==> config.mk <==
export PLATFORM = asap7
export DESIGN_NAME = cdb_arbiter
export DESIGN_NICKNAME = d
export VERILOG_FILES = /design/src/rtl/cdb_pkg.sv /design/src/rtl/cdb_req_fifo.sv /design/src/rtl/cdb_arbiter.sv
export SDC_FILE = /design/constraint.sdc
export NUM_CORES = 1
export LEC_CHECK = 0
export BUFFER_PORTS_ARGS = -buffer_cell BUFx2_ASAP7_75t_R
export CAP_MARGIN = 30
export CELL_PAD_IN_SITES_DETAIL_PLACEMENT = 0
export CELL_PAD_IN_SITES_GLOBAL_PLACEMENT = 1
export CORE_MARGIN = 1.2
export CORE_UTILIZATION = 45
export CORNER = TC
export DETAILED_ROUTE_END_ITERATION = 8
export PLACE_DENSITY = 0.78
export SLEW_MARGIN = 25
export SYNTH_ARGS = -nofsm -noshare
export SYNTH_HDL_FRONTEND = slang
export SYNTH_SLANG_ARGS = --single-unit
==> constraint.sdc <==
# times in ps, capacitances in fF
create_clock -name clk -period 1290 [get_ports clk]
set_input_delay 64.5 -clock clk [delete_from_list [all_inputs] [get_ports clk]]
set_output_delay 64.5 -clock clk [all_outputs]
set_load 5 [all_outputs]
==> src/rtl/cdb_pkg.sv <==
// Shared types and constants for the common data bus arbiter and its producer FIFOs.
package cdb_pkg;

  localparam int DATA_W = 32;
  localparam int TAG_W  = 6;
  localparam int SRC_W  = 2;

  localparam logic [SRC_W-1:0] REQ_ALU0 = 2'd0;
  localparam logic [SRC_W-1:0] REQ_ALU1 = 2'd1;
  localparam logic [SRC_W-1:0] REQ_ALU2 = 2'd2;
  localparam logic [SRC_W-1:0] REQ_LSQ  = 2'd3;

  typedef struct packed {
    logic [DATA_W-1:0] pc;
    logic [TAG_W-1:0]  tag;
    logic [DATA_W-1:0] data;
  } cdb_entry_t;

endpackage

==> src/rtl/cdb_req_fifo.sv <==
// Per-producer skid FIFO; full is derived from registered count only.
module cdb_req_fifo
  import cdb_pkg::*;
#(
  parameter int FIFO_DEPTH = 2,
  localparam int PTR_W = $clog2(FIFO_DEPTH)
) (
  input  logic             clk,
  input  logic             rst,
  input  logic             push,
  input  logic             pop,
  input  logic             flush,
  input  cdb_entry_t       wr_entry,
  output cdb_entry_t       rd_entry,
  output logic [PTR_W:0]   count,
  output logic             full
);

  cdb_entry_t       mem [FIFO_DEPTH];
  logic [PTR_W-1:0] wr_ptr;
  logic [PTR_W-1:0] rd_ptr;
  logic             do_push;
  logic             do_pop;

  // A full FIFO refuses the push even when it is popped in the same cycle.
  assign full     = (count == (PTR_W+1)'(FIFO_DEPTH));
  assign do_push  = push & ~full & ~flush;
  assign do_pop   = pop & (count != '0) & ~flush;
  assign rd_entry = mem[rd_ptr];

  always_ff @(posedge clk or posedge rst) begin
    if (rst) begin
      wr_ptr <= '0;
      rd_ptr <= '0;
      count  <= '0;
    end else if (flush) begin
      wr_ptr <= '0;
      rd_ptr <= '0;
      count  <= '0;
    end else begin
      if (do_push) wr_ptr <= wr_ptr + 1'b1;
      if (do_pop)  rd_ptr <= rd_ptr + 1'b1;
      if (do_push && !do_pop)      count <= count + 1'b1;
      else if (!do_push && do_pop) count <= count - 1'b1;
    end
  end

  always_ff @(posedge clk) begin
    if (do_push) mem[wr_ptr] <= wr_entry;
  end

endmodule

==> src/rtl/cdb_arbiter.sv <==
// Round-robin arbiter granting up to NUM_GRANT producer FIFO heads onto registered CDB ports.
module cdb_arbiter
  import cdb_pkg::*;
#(
  parameter int NUM_REQ    = 4,
  parameter int NUM_GRANT  = 2,
  parameter int FIFO_DEPTH = 2
) (
  input  logic                        clk,
  input  logic                        rst,
  input  logic                        flush,
  input  logic                        cdb_stall,
  input  logic [NUM_REQ-1:0]          req_valid,
  output logic [NUM_REQ-1:0]          req_ready,
  input  logic [NUM_REQ*DATA_W-1:0]   req_pc,
  input  logic [NUM_REQ*TAG_W-1:0]    req_tag,
  input  logic [NUM_REQ*DATA_W-1:0]   req_data,
  output logic [NUM_GRANT-1:0]        cdb_valid,
  output logic [NUM_GRANT*DATA_W-1:0] cdb_pc,
  output logic [NUM_GRANT*TAG_W-1:0]  cdb_tag,
  output logic [NUM_GRANT*DATA_W-1:0] cdb_data,
  output logic [NUM_GRANT*SRC_W-1:0]  cdb_src,
  output logic                        overflow_err
);

  localparam int PTR_W = $clog2(FIFO_DEPTH);

  cdb_entry_t                       head  [NUM_REQ];
  logic [PTR_W:0]                   count [NUM_REQ];
  logic [NUM_REQ-1:0]               full;
  logic [NUM_REQ-1:0]               grant;
  logic [NUM_REQ-1:0]               pop;
  logic [NUM_GRANT-1:0]             port_vld;
  logic [NUM_GRANT-1:0][SRC_W-1:0]  port_sel;
  logic [SRC_W-1:0]                 last_idx;
  logic [SRC_W-1:0]                 rr_ptr;
  logic [SRC_W-1:0]                 rr_next;

  logic [NUM_GRANT-1:0]             vld_p1;
  logic [NUM_GRANT-1:0][DATA_W-1:0] pc_p1;
  logic [NUM_GRANT-1:0][TAG_W-1:0]  tag_p1;
  logic [NUM_GRANT-1:0][DATA_W-1:0] data_p1;
  logic [NUM_GRANT-1:0][SRC_W-1:0]  src_p1;

  for (genvar i = 0; i < NUM_REQ; i++) begin : g_fifo
    cdb_entry_t wr_entry;
    assign wr_entry = '{pc:   req_pc[i*DATA_W +: DATA_W],
                        tag:  req_tag[i*TAG_W +: TAG_W],
                        data: req_data[i*DATA_W +: DATA_W]};
    cdb_req_fifo #(.FIFO_DEPTH(FIFO_DEPTH)) u_fifo (
      .clk      (clk),
      .rst      (rst),
      .push     (req_valid[i]),
      .pop      (pop[i]),
      .flush    (flush),
      .wr_entry (wr_entry),
      .rd_entry (head[i]),
      .count    (count[i]),
      .full     (full[i])
    );
  end

  assign req_ready = ~full;
  assign pop       = grant & {NUM_REQ{~cdb_stall & ~flush}};

  // Stage p0: scan from rr_ptr, filling ports in order with eligible heads.
  always_comb begin
    logic [SRC_W-1:0] idx;
    logic             placed;
    idx      = '0;
    placed   = 1'b0;
    grant    = '0;
    port_vld = '0;
    port_sel = '0;
    last_idx = rr_ptr;
    for (int k = 0; k < NUM_REQ; k++) begin
      idx    = SRC_W'((int'(rr_ptr) + k) % NUM_REQ);
      placed = 1'b0;
      if (count[idx] != '0) begin
        for (int g = 0; g < NUM_GRANT; g++) begin
          if (!placed && !port_vld[g]) begin
            port_vld[g] = 1'b1;
            port_sel[g] = idx;
            grant[idx]  = 1'b1;
            last_idx    = idx;
            placed      = 1'b1;
          end
        end
      end
    end
    rr_next = SRC_W'((int'(last_idx) + 1) % NUM_REQ);
  end

  // Stage p1: registered broadcast ports.
  always_ff @(posedge clk or posedge rst) begin
    if (rst) begin
      rr_ptr       <= '0;
      vld_p1       <= '0;
      pc_p1        <= '0;
      tag_p1       <= '0;
      data_p1      <= '0;
      src_p1       <= '0;
      overflow_err <= 1'b0;
    end else begin
      if (|(req_valid & full)) overflow_err <= 1'b1;
      if (flush || cdb_stall) begin
        vld_p1 <= '0;
      end else begin
        vld_p1 <= port_vld;
        if (|port_vld) rr_ptr <= rr_next;
        for (int g = 0; g < NUM_GRANT; g++) begin
          if (port_vld[g]) begin
            pc_p1[g]   <= head[port_sel[g]].pc;
            tag_p1[g]  <= head[port_sel[g]].tag;
            data_p1[g] <= head[port_sel[g]].data;
            src_p1[g]  <= port_sel[g];
          end
        end
      end
    end
  end

  assign cdb_valid = vld_p1;
  assign cdb_pc    = pc_p1;
  assign cdb_tag   = tag_p1;
  assign cdb_data  = data_p1;
  assign cdb_src   = src_p1;

endmodule

Yosys cells after proc, flatten, opt, wreduce, memory -nomap -nowiden
Memory sizes are Yosys's and may differ from the RTL's.
Cells that the tools add are included.
Word-level totals
  bits in read-only memories: 0
  bits in registers: 165
  logic and storage cells: 264
  latch bits: 0
  memories: 4
  bits in writable memories: 560
Memories
  g_fifo[0].u_fifo.mem: words 2, bits a word 70, read ports 1, clocked after memory_dff 0, write ports 1, line cdb_req_fifo.sv:19  | cdb_entry_t mem [FIFO_DEPTH];
  g_fifo[1].u_fifo.mem: words 2, bits a word 70, read ports 1, clocked after memory_dff 0, write ports 1, line cdb_req_fifo.sv:19
  g_fifo[2].u_fifo.mem: words 2, bits a word 70, read ports 1, clocked after memory_dff 0, write ports 1, line cdb_req_fifo.sv:19
  g_fifo[3].u_fifo.mem: words 2, bits a word 70, read ports 1, clocked after memory_dff 0, write ports 1, line cdb_req_fifo.sv:19
Operators by class
  bitwise operators: 39
  equal/unequal tests: 4
  shifts and indexed selects: 0
  mux-type cells: 108
  reductions and logical operators: 52
  add/sub/neg operators: 20
  divide/modulo/power cells: 0
  magnitude comparators: 14
  $mul: 0
Operator list (count)
  $bmux 70 s2: 2
  $mux 70: 4
  $mux 2: 40
  $mux 4: 16
  $mux 1: 38
  $reduce_bool 2->1: 16
  $or 4x4->4: 6
  $ge 3x3->1 const B: 6
  $not 2->3: 6
  $and 1x1->1: 17
  $bmux 2 s2: 4
  $logic_and 1x1->1: 14
  $add 2x1->2 const B: 6
  $logic_not 1->1: 12
  $lt 2x3->1 const B: 4
  $reduce_bool 3->1: 4
  $add 1x1->1 const B: 8
  $and 4x4->4: 2
  $demux 1 s2: 4
  $eq 2x2->1 const B: 4
  $ge 2x1->1 const B: 4
  $sub 2x1->2 const B: 4
  $not 1->1: 7
  $reduce_and 2->1: 3
  other kinds (5): 6

Depth between registers and ports, before layout
Gate-level depths: netlist of the first run.
  depth in word-level cells: 31
  mapped depth: 11
  depth with buffers taken out: 7

Cells and area by module
Synthesis of the first run repeated with hierarchy kept, for this count alone.
Unflattened totals
  cells, all modules: 4212
  area, all modules: 540.831 sq um
By module, submodules not included
  cdb_req_fifo: sequential area each 42.340 sq um, instances 4, cells an instance 725, area an instance 93.983 sq um
  cdb_arbiter: sequential area each 56.483 sq um, instances 1, cells an instance 1312, area an instance 164.900 sq um

Least setup slack after synthesis of the first run
Ideal clock, no wire load.
  kind: reg2reg
  from: register g_fifo[3].u_fifo.count[1]
  to: register data_p1, in the netlist cdb_data[29]
  buffers on the path: 1
  data required time: 1281.5 ps
  clock period less this slack: 352.7 ps
  arrival time: 344.2 ps
  path slack: 937.3 ps
  stages on the path, launching flop included: 9
  path through: DFFASRHQNx1 NAND2x1 AOI21x1 OR3x2 BUFx6f OA211x2 OR3x1 OA211x2 AO21x2
On the way
  longest elaborated chain between the ends: 15
RTL lines
  start: declaration: line cdb_req_fifo.sv:15  | output logic [PTR_W:0] count,
  start signal: assignment: line cdb_req_fifo.sv:43  | if (do_push && !do_pop) count <= count + 1'b1;
  start signal: assignment: line cdb_req_fifo.sv:44  | else if (!do_push && do_pop) count <= count - 1'b1;
  $bmux 2 s2: line cdb_arbiter.sv:79  | if (count[idx] != '0) begin
  $mux 2 (implied by the code) (2 in series): line cdb_arbiter.sv:79
  $reduce_bool 2->1: line cdb_arbiter.sv:79
  $mux 2 or $mux 1 (tied branches): line cdb_arbiter.sv:79
  $mux 2: line cdb_arbiter.sv:81  | if (!placed && !port_vld[g]) begin
  $mux 4: line cdb_arbiter.sv:79
  $mux 2: line cdb_arbiter.sv:81
  $mux 4: line cdb_arbiter.sv:79
  $mux 2: line cdb_arbiter.sv:81
  $mux 4: line cdb_arbiter.sv:79
  $not 2->3 (implied by the code): line cdb_arbiter.sv:115  | data_p1[g] <= head[port_sel[g]].data;
  $bmux 70 s2: line cdb_arbiter.sv:115
  $mux 70 (implied by the code) (2 in series): line cdb_arbiter.sv:115
  end signal: indexed assignment: line cdb_arbiter.sv:115
  end: declaration: line cdb_arbiter.sv:42  | logic [NUM_GRANT-1:0][DATA_W-1:0] data_p1;
Parallel ways exist; a longest one is shown, timed or not. The select of a mux whose other input is x is not followed.
A chain may end at the register's enable or synchronous reset.

Final worst setup path of the first run
  from: register rr_ptr[1]
  to: register pc_p1, in the netlist cdb_pc[13]
On the way
  longest elaborated chain between the ends: 16
RTL lines
  start: declaration: line cdb_arbiter.sv:36  | logic [SRC_W-1:0] rr_ptr;
  start signal: assignment: line cdb_arbiter.sv:110  | if (|port_vld) rr_ptr <= rr_next;
  branches (longest 16 deep; another with $add 2x1->2)
  end signal: indexed assignment: line cdb_arbiter.sv:113  | pc_p1[g] <= head[port_sel[g]].pc;
  end: declaration: line cdb_arbiter.sv:40  | logic [NUM_GRANT-1:0][DATA_W-1:0] pc_p1;
Several ways; the timed one is not identified. The select of a mux whose other input is x is not followed.

==> metrics.md, run 1 <==
| Metric | Value |
|---|---|
| Wl on M2 | 4870 um |
| Reg-to-Reg Start | rr_ptr[1] |
| Final Critical Period | 670 ps |
| Detail Placement HPWL | 10800 um |
| Pin count of the biggest net entering global routing | 142 |
| Die area | 1370 um^2 |
| Reg area | 226 um^2 |
| First-pass DRT Iterations | 5 |
| Reg clk slew, reported paths | 20 ps |
| Synth-to-layout area growth | 17.0% |
| Headroom to the max-slew limit | 23.0% |
| Final worst slack | 620 ps |
| Status | finished, final reports clean |
| Required @ worst endpoint | 1382 ps |
| Worst-path fanout max | 66 |
| Via density | 7.42 |
| Worst R2R Path Depth | 11 |
| Power Density | 5980 nW/um^2 |
| Sequential fraction of design power | 35.8% |
| Nets | 5345 |
| Grt ovf | 0 |
| M3 WL | 8140 um |
| P_int | 0.00233 W |
| Final slew viol count | 0 |
| Fin Setup TNS | 0 ps |
| Most common cell after layout, fill and taps aside | BUFx2 |
| Global-route wire length before repair | 21600 um |
| Worst-margin pin slew | 246 ps |
| Part of the power in combinational logic | 51.0% |
| Setup WS pre-CTS | 651 ps |
| Clk pwr share | 13.2% |
| Total number of vias | 40100 |
| Die W | 37.0 um |
| Pleak | 491 nW |
| Synth area leaders | DFFHQNx1 30%, AO21x1 12%, DFFASRHQNx1 12% |
| Wire per inst | 2.80 um |
| Post-CTS setup repair buffer count | 0 |
| Hold Path Class | input port to register |
| Hold_sp | req_pc[57] |
| Fin area | 630 um^2 |
| Area occupied by multi-input gates | 270 um^2 |
| Root Buffer | BUFx8 |
| Filler Cell Count | 6640 |
| Residual DRC | 0 |
| Die height | 37.0 um |
| Final Skew | 11.4 ps |
| Tcrit/Tclk final | 51.9% |
| IO Count | 439 |
| Final core occ | 53.2% |
| CTS Sinks | 725 |
| Finished Layout Cells | 5407 |
| Port-buffer cells | 438 |
| Arrival time of the worst setup path | 761 ps |
| Total track usage | 12.9% |
| Routed Antenna Nets | 0 |
| Crit start category | register |
| RSZ-0062 raised after global routing | no |
| Yosys top cell by area | DFFHQNx1 |
| RR Endpoint | cdb_pc[13] |
| Max Cap Viol | 0 |
| Worst vdd ir | 0.00200 V |
| Post-synth cell types | 41 |
| Sw Ratio | 38.1% |
| Wirelength, routed | 15200 um |
| Most frequent cells in the layout | 998 x BUFx2, 750 x AO21x1, 643 x NOR2x1 |
| Setup slack, reg-to-reg | 620 ps |
| Register area share after synthesis | 41.9% |
| Inserted Diodes | 0 |
| Setup violations, final | 0 |
| Hold Vio Cnt, Final | 0 |
| H-tree depth | 2 |
| Hold depth | 3 |
| Crit. End Element | register |
| Clock Latency Late Sink | 105 ps |
| Vias in the first global route | 36000 |
| Ys Warns | 1 |
| FP Rows | 127 |
| Post-placement cell count | 4759 |
| M4 WL post-DR | 1540 um |
| Area share of the largest cell type after synthesis | 30.3% |
| Post-Syn Area | 539 um^2 |
| GP Congestion | 0.606 |
| FMAX | 1490 MHz |
| Clk buf depth | 3 |
| FF+latch count, synth | 725 |
| Worst Hold Endpoint | g_fifo[1].u_fifo.mem[1][63] |
| CTS tree | done |
| Dpl cell area | 565 um^2 |
| CTS buffer count | 42 |
| Share of cells above drive strength 1 | 35.7% |
| Core area | 1190 um^2 |
| Initial DRC Count | 1317 |
| Syn Area/Cell | 0.130 um^2 |
| Gate Count Post-Synth | 4152 |
| Switching power | 0.00144 W |
| Critical path class | register to register |
| Initial Utilization | 45.5% |
==> metal layers <==
layer  up-vias  part of all wire, %  GRT usage, %
M1       15600                    -             -
M2       21700                   32          25.7
M3        2423                   54          29.8
M4         395                   10          3.55
M5           4                  3.9          2.90
M6           4               0.0066       0.00455
M7           -                 0.20         0.228
==> repair_timing <==
action                                  4_1_cts  5_1_grt
gates resized for setup                       0        0
endpoints found under the hold margin       621        7
endpoints found under the setup margin        0        0
hold buffers                                545        5
==> stage by stage <==
| stage | hold slack, ps | power (W) |
|---|---|---|
| after global placement | 67.2 | 0.00320 |
| after CTS | 0.161 | 0.00373 |
| after global routing | 0.377 | 0.00388 |
| final | 6.40 | 0.00377 |
| after detailed placement | 68.0 | 0.00321 |
| after floorplan | 65.9 | 0.00292 |
==> registers in the layout, indices dropped and copies added, names as in the netlist <==
signal                cells
cdb_src                   4
cdb_valid                 2
cdb_tag                  12
g_fifo.u_fifo.count       8
cdb_data                 64
g_fifo.u_fifo.mem       560
g_fifo.u_fifo.rd_ptr      4
cdb_pc                   64
g_fifo.u_fifo.wr_ptr      4
rr_ptr                    2
overflow_err              1
==> critical path, cell delays in order (launching register included) <==
cell and delay, ps:
DFFASRHQNx1 140, NAND3x1 73, NOR2x1 30, OR3x2 38, BUFx3 25, BUFx16f 27
BUFx16f 34, BUFx3 73, OA211x2 78, OR3x1 30, OA211x2 37, AO21x1 23
==> worst max path at each step <==
stage                              end      start  slack, ps  cells after the start
after detailed placement    cdb_pc[43]  rr_ptr[1]        651                      9
after CTS                   cdb_pc[40]  rr_ptr[1]        649                      9
after floorplan            cdb_data[0]        rst        776                      1
after global placement    cdb_data[45]  rr_ptr[1]        623                      9
after global routing        cdb_pc[12]  rr_ptr[1]        626                     11
final                       cdb_pc[13]  rr_ptr[1]        620                     11
==> power by group through the flow <==
stage                     Clock, W  Combinational (W)  Sequential (W)
final                     0.000497            0.00192         0.00135
after global routing      0.000520            0.00200         0.00136
after detailed placement         0            0.00184         0.00137
after global placement           0            0.00183         0.00137
after floorplan                  0            0.00158         0.00134
after CTS                 0.000501            0.00188         0.00135
==> synth_stat cells <==
library cell / n
OR2x2: 18
NOR2x1: 643
INVx2: 1
AO33x2: 3
XNOR2x2: 12
OAI22x1: 1
DFFHQNx1: 560
AND3x1: 114
NOR3x1: 3
AOI22x1: 3
AND2x2: 263
BUFx6f: 19
AND2x4: 3
AO22x1: 19
AO31x2: 70
BUFx3: 30
AND4x1: 10
AO21x2: 10
DFFASRHQNx1: 165
OA21x2: 158
BUFx2: 305
OAI21x1: 4
AO32x1: 6
INVx1: 343
NAND3x1: 2
AO221x1: 141
MAJx2: 2
OR3x1: 43
NAND2x1: 195
OA31x2: 1
OA211x2: 134
AOI21x1: 106
OR3x2: 2
OA222x2: 1
TIEHIx1: 1
BUFx4f: 3
XOR2x2: 1
AO21x1: 751
OR4x1: 3
NAND2x2: 1
AOI211x1: 2
==> final cells by class <==
cell class	instances	share of cell area, %
Clock buffer	65	2.50
Clock inverter	11	0.171
Inverter	344	2.41
Multi-Input combinational cell	2725	42.8
Sequential cell	725	35.8
Tap cell	318	1.47
Tie cell	165	1.14
Timing Repair Buffer	1054	13.7
==> kinds of logic (layout without fill, tap and decap cells) <==
| group | Yosys count | count (layout) | share of synthesized area [%] |
|---|---|---|---|
| compound gates | 1410 | 1410 | 28.4 |
| xor+xnor | 13 | 13 | 0.387 |
| fa+ha+maj | 2 | 2 | 0.0487 |
| buf+inv | 701 | 1474 | 7.99 |
| flops | 725 | 725 | 41.9 |
| other cells | 1 | 165 | 0.00812 |
| simple gates | 1300 | 1300 | 21.3 |
Power figures use the tool's default switching activity.
==> run 2, diff against run 1 <==
--- a/config.mk
+++ b/config.mk
@@ -5,12 +5,13 @@
 export SDC_FILE = /design/constraint.sdc
 export NUM_CORES = 1
 export LEC_CHECK = 0
+export ABC_AREA = 1
 export BUFFER_PORTS_ARGS = -buffer_cell BUFx2_ASAP7_75t_R
 export CAP_MARGIN = 30
 export CELL_PAD_IN_SITES_DETAIL_PLACEMENT = 0
 export CELL_PAD_IN_SITES_GLOBAL_PLACEMENT = 1
 export CORE_MARGIN = 1.2
-export CORE_UTILIZATION = 45
+export CORE_UTILIZATION = 43
 export CORNER = TC
 export DETAILED_ROUTE_END_ITERATION = 8
 export PLACE_DENSITY = 0.78
==> constraint.sdc (replaced) <==
# times in ps, capacitances in fF
create_clock -name clk -period 570 [get_ports clk]
set_input_delay 28.5 -clock clk [delete_from_list [all_inputs] [get_ports clk]]
set_output_delay 28.5 -clock clk [all_outputs]
set_load 5 [all_outputs]
==> run 2 against run 1 <==
Final area grew 12%. Core utilization grew 2.1 points. Die area grew 7.1%. Critical path depth is the same. Final cell count grew 21%. Register-to-register slack lost 610 ps. Sequential share of layout area shrank 3.8 points. First-iteration DRC count shrank 41%. Hold slack lost 2.9 ps. Count of clock-buffer cells in the layout shrank 3. Highest routed layer is now M5. Global-route usage shrank 0.33 points.
==> metrics.md, run 2 <==
| Metric | Value |
|---|---|
| First-pass DRT Iterations | 4 (-1) |
| Die W | 38.3 um (+3.5%) |
| Worst-margin pin slew | 262 ps (+15.9 ps) |
| GP Congestion | 0.585 (-3.4%) |
| Fin area | 705 um^2 (+12%) |
| Detail Placement HPWL | 11400 um (+5.7%) |
| Commonest cells in the netlist | 585 x NAND2x1, 568 x AO21x1, 560 x DFFHQNx1 |
| CTS Sinks | 725 (unchanged) |
| Global-route wire length before repair | 23100 um (+7.0%) |
| Arrival time of the worst setup path | 642 ps (-120 ps) |
| Required @ worst endpoint | 648 ps (-734 ps) |
| Most frequent cells in the layout | 1786 x BUFx2, 585 x NAND2x1, 567 x AO21x1 |
| Yosys top cell by area | DFFHQNx1 |
| IO Count | 439 (unchanged) |
| Setup slack, reg-to-reg | 6 ps (-614 ps) |
| Area share of the largest cell type after synthesis | 29.5% (-0.83 points) |
| Final worst slack | 6.32 ps (-614 ps) |
| Critical path origin | rr_ptr[1] |
| Gate Count Post-Synth | 4411 (+6.2%) |
| Setup violations, final | 0 (unchanged) |
| Inserted Diodes | 0 (unchanged) |
| Wire per inst | 2.49 um (-11%) |
| Root Buffer | BUFx8 |
| FMAX | 1770 MHz (+19%) |
| Nets | 6453 (+21%) |
| Synth area leaders | DFFHQNx1 29%, DFFASRHQNx1 11%, NAND2x1 9.2% |
| Die area | 1470 um^2 (+7.1%) |
| Hold Path Class | input port to async pin |
| Headroom to the max-slew limit | 18.1% (-5.0 points) |
| Most common cell in the netlist | NAND2x1 |
| Tcrit/Tclk final | 98.9% (+47 points) |
| RSZ-0062 raised after global routing | no |
| Most used DFF post-synth | DFFHQNx1 |
| Total number of vias | 46100 (+15%) |
| FP Rows | 132 (+3.9%) |
| Worst-path fanout max | 65 (-1.5%) |
| Setup WS pre-CTS | 47.3 ps (-603 ps) |
| Filler Cell Count | 6915 (+4.1%) |
| CTS tree | done |
| Reg clk slew, reported paths | 18 ps (-2 ps) |
| Via density | 7.07 (-4.8%) |
| RR Endpoint | cdb_pc[45] |
| Reg area | 226 um^2 (unchanged) |
| Residual DRC | 0 (unchanged) |
| Clock Latency Late Sink | 106 ps (about the same) |
| Max Cap Viol | 0 (unchanged) |
| Fin Setup TNS | 0 ps (unchanged) |
| Dpl cell area | 588 um^2 (+4.1%) |
| Vias in the first global route | 38600 (+7.1%) |
| Synth-to-layout area growth | 27.3% |
| Largest Register | g_fifo.u_fifo.mem |
| Final Skew | 11.7 ps (+0.277 ps) |
| FF+latch count, synth | 725 (unchanged) |
| Area occupied by multi-input gates | 288 um^2 (+6.5%) |
| Post-Syn Area | 554 um^2 (+2.8%) |
| Max FFs per register | 560 (unchanged) |
| Initial DRC Count | 774 (-41%) |
| Syn Area/Cell | 0.126 um^2 (-3.2%) |
| Clk buf depth | 3 (unchanged) |
| Total track usage | 12.6% (-0.33 points) |
| Post-synthesis async set-or-reset flop share | 22.8% (unchanged) |
| Most common cell after layout, fill and taps aside | BUFx2 |
| Hold Vio Cnt, Final | 0 (unchanged) |
| Routed Antenna Nets | 0 (unchanged) |
| Core area | 1280 um^2 (+7.7%) |
| Final Critical Period | 564 ps (-106 ps) |
| Port-buffer cells | 438 (unchanged) |
| Final slew viol count | 0 (unchanged) |
| Worst R2R Path Depth | 11 (unchanged) |
| Ys Warns | 1 (unchanged) |
| Wirelength, routed | 16200 um (+7.1%) |
| Crit. End Element | register |
| Post-CTS setup repair buffer count | 0 (unchanged) |
| Crit start category | register |
| H-tree depth | 2 (unchanged) |
| Share of cells above drive strength 1 | 41.8% (+6.1 points) |
| Die height | 38.3 um (+3.5%) |
| Register area share after synthesis | 40.8% (-1.1 points) |
| CTS buffer count | 42 (unchanged) |
| Final core occ | 55.3% (+2.1 points) |
| Critical path class | register to register |
| Post-synth cell types | 32 (-22%) |
| Initial Utilization | 43.4% (-2.1 points) |
| Grt ovf | 0 (unchanged) |
| Reg-to-Reg Start | rr_ptr[1] |
| Pin count of the biggest net entering global routing | 115 (-19%) |
| Status | finished, final reports clean |
run 2: cell count changes in the layout (fill, tap and decap cells not counted), sizes merged, moves of 70 or more:
| cell | before | now |
|---|---|---|
| NAND2 | 196 | 590 |
| OAI21 | 4 | 147 |
| OA21 | 158 | 373 |
| NOR2 | 643 | 543 |
| BUF | 1119 | 1940 |
| AO21 | 761 | 568 |
| OA211 | 134 | 1 |
| AOI21 | 106 | 423 |
| AO31 | 70 | 0 |
| AO221 | 141 | 1 |
run 2: cell families (layout without fill, tap and decap cells):
family / after synthesis / in the layout / share of synthesized area [%]
buffers and inverters: 670 / 2292 / 7.33
AOI/OAI and AO/OA: 1522 / 1522 / 28.1
other: 1 / 165 / 0.00789
xor gates and xnor gates: 8 / 8 / 0.232
DFF: 725 / 725 / 40.8
and+or+nand+nor: 1485 / 1485 / 23.6
run 2: worst max-delay path by stage:
stage | depth (start not counted) | endpoint | slack [ps]
after global placement | 12 | cdb_data[22] | 58
after detailed placement | 12 | cdb_data[22] | 47
final | 11 | cdb_pc[45] | 6
after CTS | 12 | cdb_data[22] | 48
after global routing | 11 | cdb_pc[45] | 7
after floorplan | 1 | cdb_data[0] | 92
run 2: area by class of cell:
cell class	count	share of cell area, %
Inverter	338	2.14
Tap cell	331	1.37
Timing Repair Buffer	1878	20.1
Tie cell	165	1.02
Sequential cell	725	32.0
Multi-Input combinational cell	3015	40.8
Clock buffer	62	2.37
Clock inverter	14	0.225
run 2: through the flow:
step	hold WS, ps	std cells
after floorplan	36.7	4575
after global placement	54.9	5105
after detailed placement	55.2	5105
after CTS	-55.9	6220
after global routing	-4.00	6528
final	3.52	6528
run 2: timing repair:
action | 4_1_cts | 5_1_grt
hold endpoints to repair | 637 | 295
hold buffers | 1039 | 306
endpoints found under the setup margin | 0 | 0
resized for setup | 0 | 0
run 2: metal layers:
| metal | GRT usage (%) | wire length [um] |
|---|---|---|
| M4 | 4.28 | 1880 |
| M7 | 0 | 0 |
| M6 | 0 | 0 |
| M2 | 34.5 | 7170 |
| M3 | 20.8 | 6670 |
| M5 | 2.70 | 519 |
run 2: critical path: stages (launching register included):
cell and delay [ps]:
DFFASRHQNx1 99, INVx2 43, OAI21x1 31, NAND2x1 43, NAND2x1 41, NAND3x1 47, OAI21x1 26, NAND2x2 22
BUFx10 32, AND2x2 49, OAI21x1 12, AOI21x1 15
Power of run 2 is left out: the tool's default activity adds up to more than one toggle a clock period on the data nets, which glitch-free logic cannot reach.
==> run 3, diff against run 2 <==
--- a/config.mk
+++ b/config.mk
@@ -15,6 +15,7 @@
 export CORNER = TC
 export DETAILED_ROUTE_END_ITERATION = 8
 export PLACE_DENSITY = 0.78
+export REMOVE_ABC_BUFFERS = 1
 export SLEW_MARGIN = 25
 export SYNTH_ARGS = -nofsm -noshare
 export SYNTH_HDL_FRONTEND = slang
==> run 3 against run 2 <==
Hold slack improved by 4.6 ps. Critical path depth rose by 1. Maximum frequency rose by 6.1%. The flow now finishes with violations (slew limit). Core utilization rose by 0.33 points. Global-route usage fell by 0.13 points. Register-to-register slack improved by 32 ps. Die area did not move. Sequential share of layout area fell by 0.19 points. First-iteration DRC count fell by 5.4%. Routed wire length fell by 0.97%. Critical endpoint unchanged. Highest routed layer is now M6. Via count barely moved. Non-clock buffer count rose by 28.
==> metrics.md, run 3 (synthesis gave the netlist of run 2 again) <==
| Metric | Value |
|---|---|
| Setup slack, reg-to-reg | 39 ps (+32 ps) |
| Global-route wire length before repair | 23100 um (-0.29%) |
| Most common cell after layout, fill and taps aside | BUFx2 |
| Total number of vias | 46200 (+0.065%) |
| Via density | 7.04 (-0.42%) |
| GP Congestion | 0.559 (-4.6%) |
| Max Cap Viol | 0 (unchanged) |
| RSZ-0062 raised after global routing | no |
| CTS tree | done |
| Routed Antenna Nets | 0 (unchanged) |
| Wirelength, routed | 16100 um (-0.97%) |
| Reg-to-Reg Start | rr_ptr[0] |
| Die area | 1470 um^2 (unchanged) |
| Final Critical Period | 531 ps (-32.3 ps) |
| Wire per inst | 2.45 um (-1.5%) |
| Clk buf depth | 3 (unchanged) |
| Pin count of the biggest net entering global routing | 114 (-0.87%) |
| Die W | 38.3 um (unchanged) |
| GRT M3 Usage | 25.5% (+4.6 points) |
| Final Skew | 11.5 ps (-0.155 ps) |
| Headroom to the max-slew limit | -15.4% (-34 points) |
| Total track usage | 12.4% (-0.13 points) |
| Initial DRC Count | 732 (-5.4%) |
| Most frequent cells in the layout | 1801 x BUFx2, 585 x NAND2x1, 567 x AO21x1 |
| Inserted Diodes | 0 (unchanged) |
| Largest Register | g_fifo.u_fifo.mem |
| Tcrit/Tclk final | 93.2% (-5.7 points) |
| CTS Sinks | 725 (unchanged) |
| H-tree depth | 2 (unchanged) |
| CTS buffer count | 43 (+2.4%) |
| IO Count | 439 (unchanged) |
| Status | finished with violations |
| Setup violations, final | 0 (unchanged) |
| Detail Placement HPWL | 10100 um (-11%) |
| Reg clk slew, reported paths | 17 ps (about the same) |
| Initial Utilization | 43.4% (unchanged) |
| Crit. End Element | register |
| Post-cts sizing count | 0 (unchanged) |
| FMAX | 1880 MHz (+6.1%) |
| Final slew viol count | 37 (+37) |
| Hold Vio Cnt, Final | 0 (unchanged) |
| RR Endpoint | cdb_pc[45] |
| Max FFs per register | 560 (unchanged) |
| Clock Latency Late Sink | 105 ps (about the same) |
| Root Buffer | BUFx8 |
| FP Rows | 132 (unchanged) |
| Failing checks | slew limit |
| Core area | 1280 um^2 (unchanged) |
| Worst-margin pin slew | 369 ps (+107 ps) |
| Critical path origin | rr_ptr[0] |
| Hold Path Class | input port to register |
| Synth-to-layout area growth | 28.1% |
| Share of cells above drive strength 1 | 42.1% (+0.32 points) |
| Worst R2R Path Depth | 12 (+1) |
| Residual DRC | 0 (unchanged) |
| Die height | 38.3 um (unchanged) |
| Worst-path fanout max | 91 (+40%) |
| First-pass DRT Iterations | 4 (unchanged) |
| Arrival time of the worst setup path | 607 ps (-34 ps) |
| Fin area | 710 um^2 (+0.60%) |
| Port-buffer cells | 438 (unchanged) |
| Vias in the first global route | 40200 (+4.1%) |
| Grt ovf | 0 (unchanged) |
| Required @ worst endpoint | 646 ps (-2 ps) |
| Critical path class | register to register |
| Nets | 6482 (+0.45%) |
| CP Capture Point | cdb_pc[45] |
| M2 Use GR | 29.9% (-4.6 points) |
| Crit start category | register |
| Busiest layer in global routing | M2 |
| Dpl cell area | 590 um^2 (+0.30%) |
| M4 GRT Util | 2.87% (-1.4 points) |
run 3: how the worst min path moves through the flow:
stage	from	to	slack, ps	cells past startpoint
final	req_data[53]	g_fifo[1].u_fifo.mem[1][21]	8	5
after global routing	req_pc[43]	g_fifo[1].u_fifo.mem[1][49]	2	5
after CTS	req_data[85]	g_fifo[2].u_fifo.mem[0][21]	-56	2
after detailed placement	req_data[45]	g_fifo[1].u_fifo.mem[0][13]	55	2
after global placement	req_tag[19]	g_fifo[3].u_fifo.mem[0][33]	55	2
after floorplan	req_data[12]	g_fifo[0].u_fifo.mem[0][12]	37	1
run 3: worst max-delay path, stage by stage (launching register included):
cell and delay, ps:
DFFASRHQNx1 65, BUFx3 39, XOR2x2 47, OAI21x1 25, NAND2x2 27, NAND2x1 31, NAND3x1 47, OAI21x1 27
NAND2x2 24, BUFx10 57, AND2x2 44, OAI21x1 12, AOI21x1 16
run 3: repair_timing:
action | in CTS | in global routing
endpoints found under the setup margin | 0 | 3
hold endpoints to repair | 621 | 202
setup buffers | 0 | 3
hold buffers | 1041 | 318
run 3: cell type report:
| class | count | area (um^2) |
|---|---|---|
| tap | 331 | 9.65 |
| timing repair buffer | 1906 | 145 |
| clock inverter | 16 | 1.94 |
| fill | 6592 | 566 |
| sequential | 725 | 226 |
| inverter | 338 | 15.1 |
| multi-input combinational | 3015 | 288 |
| tie | 165 | 7.22 |
| clock buffer | 64 | 17.4 |
run 3: per-stage QoR:
stage / instances / worst slack [ps] / setup TNS, ps / util [%] / hold WS (ps)
finish: 6560 / 38.6 / 0 / 55.6 / 8.09
global route: 6560 / 15.7 / 0 / 55.6 / 1.65
CTS: 6235 / 33.2 / 0 / 53.7 / -56.4
detailed placement: 5114 / 34.9 / 0 / 46.2 / 55.1
global placement: 5112 / 42.6 / 0 / 46.2 / 55.0
floorplan: 4243 / -1094 / -163956 / - / 36.7
run 3: layer usage:
layer	up-vias	wire length, um
M1	17700	-
M2	25400	6100
M3	2804	7860
M4	357	1670
M5	2	451
M6	0	2
M7	-	0
Power of run 3 is left out for the same reason.
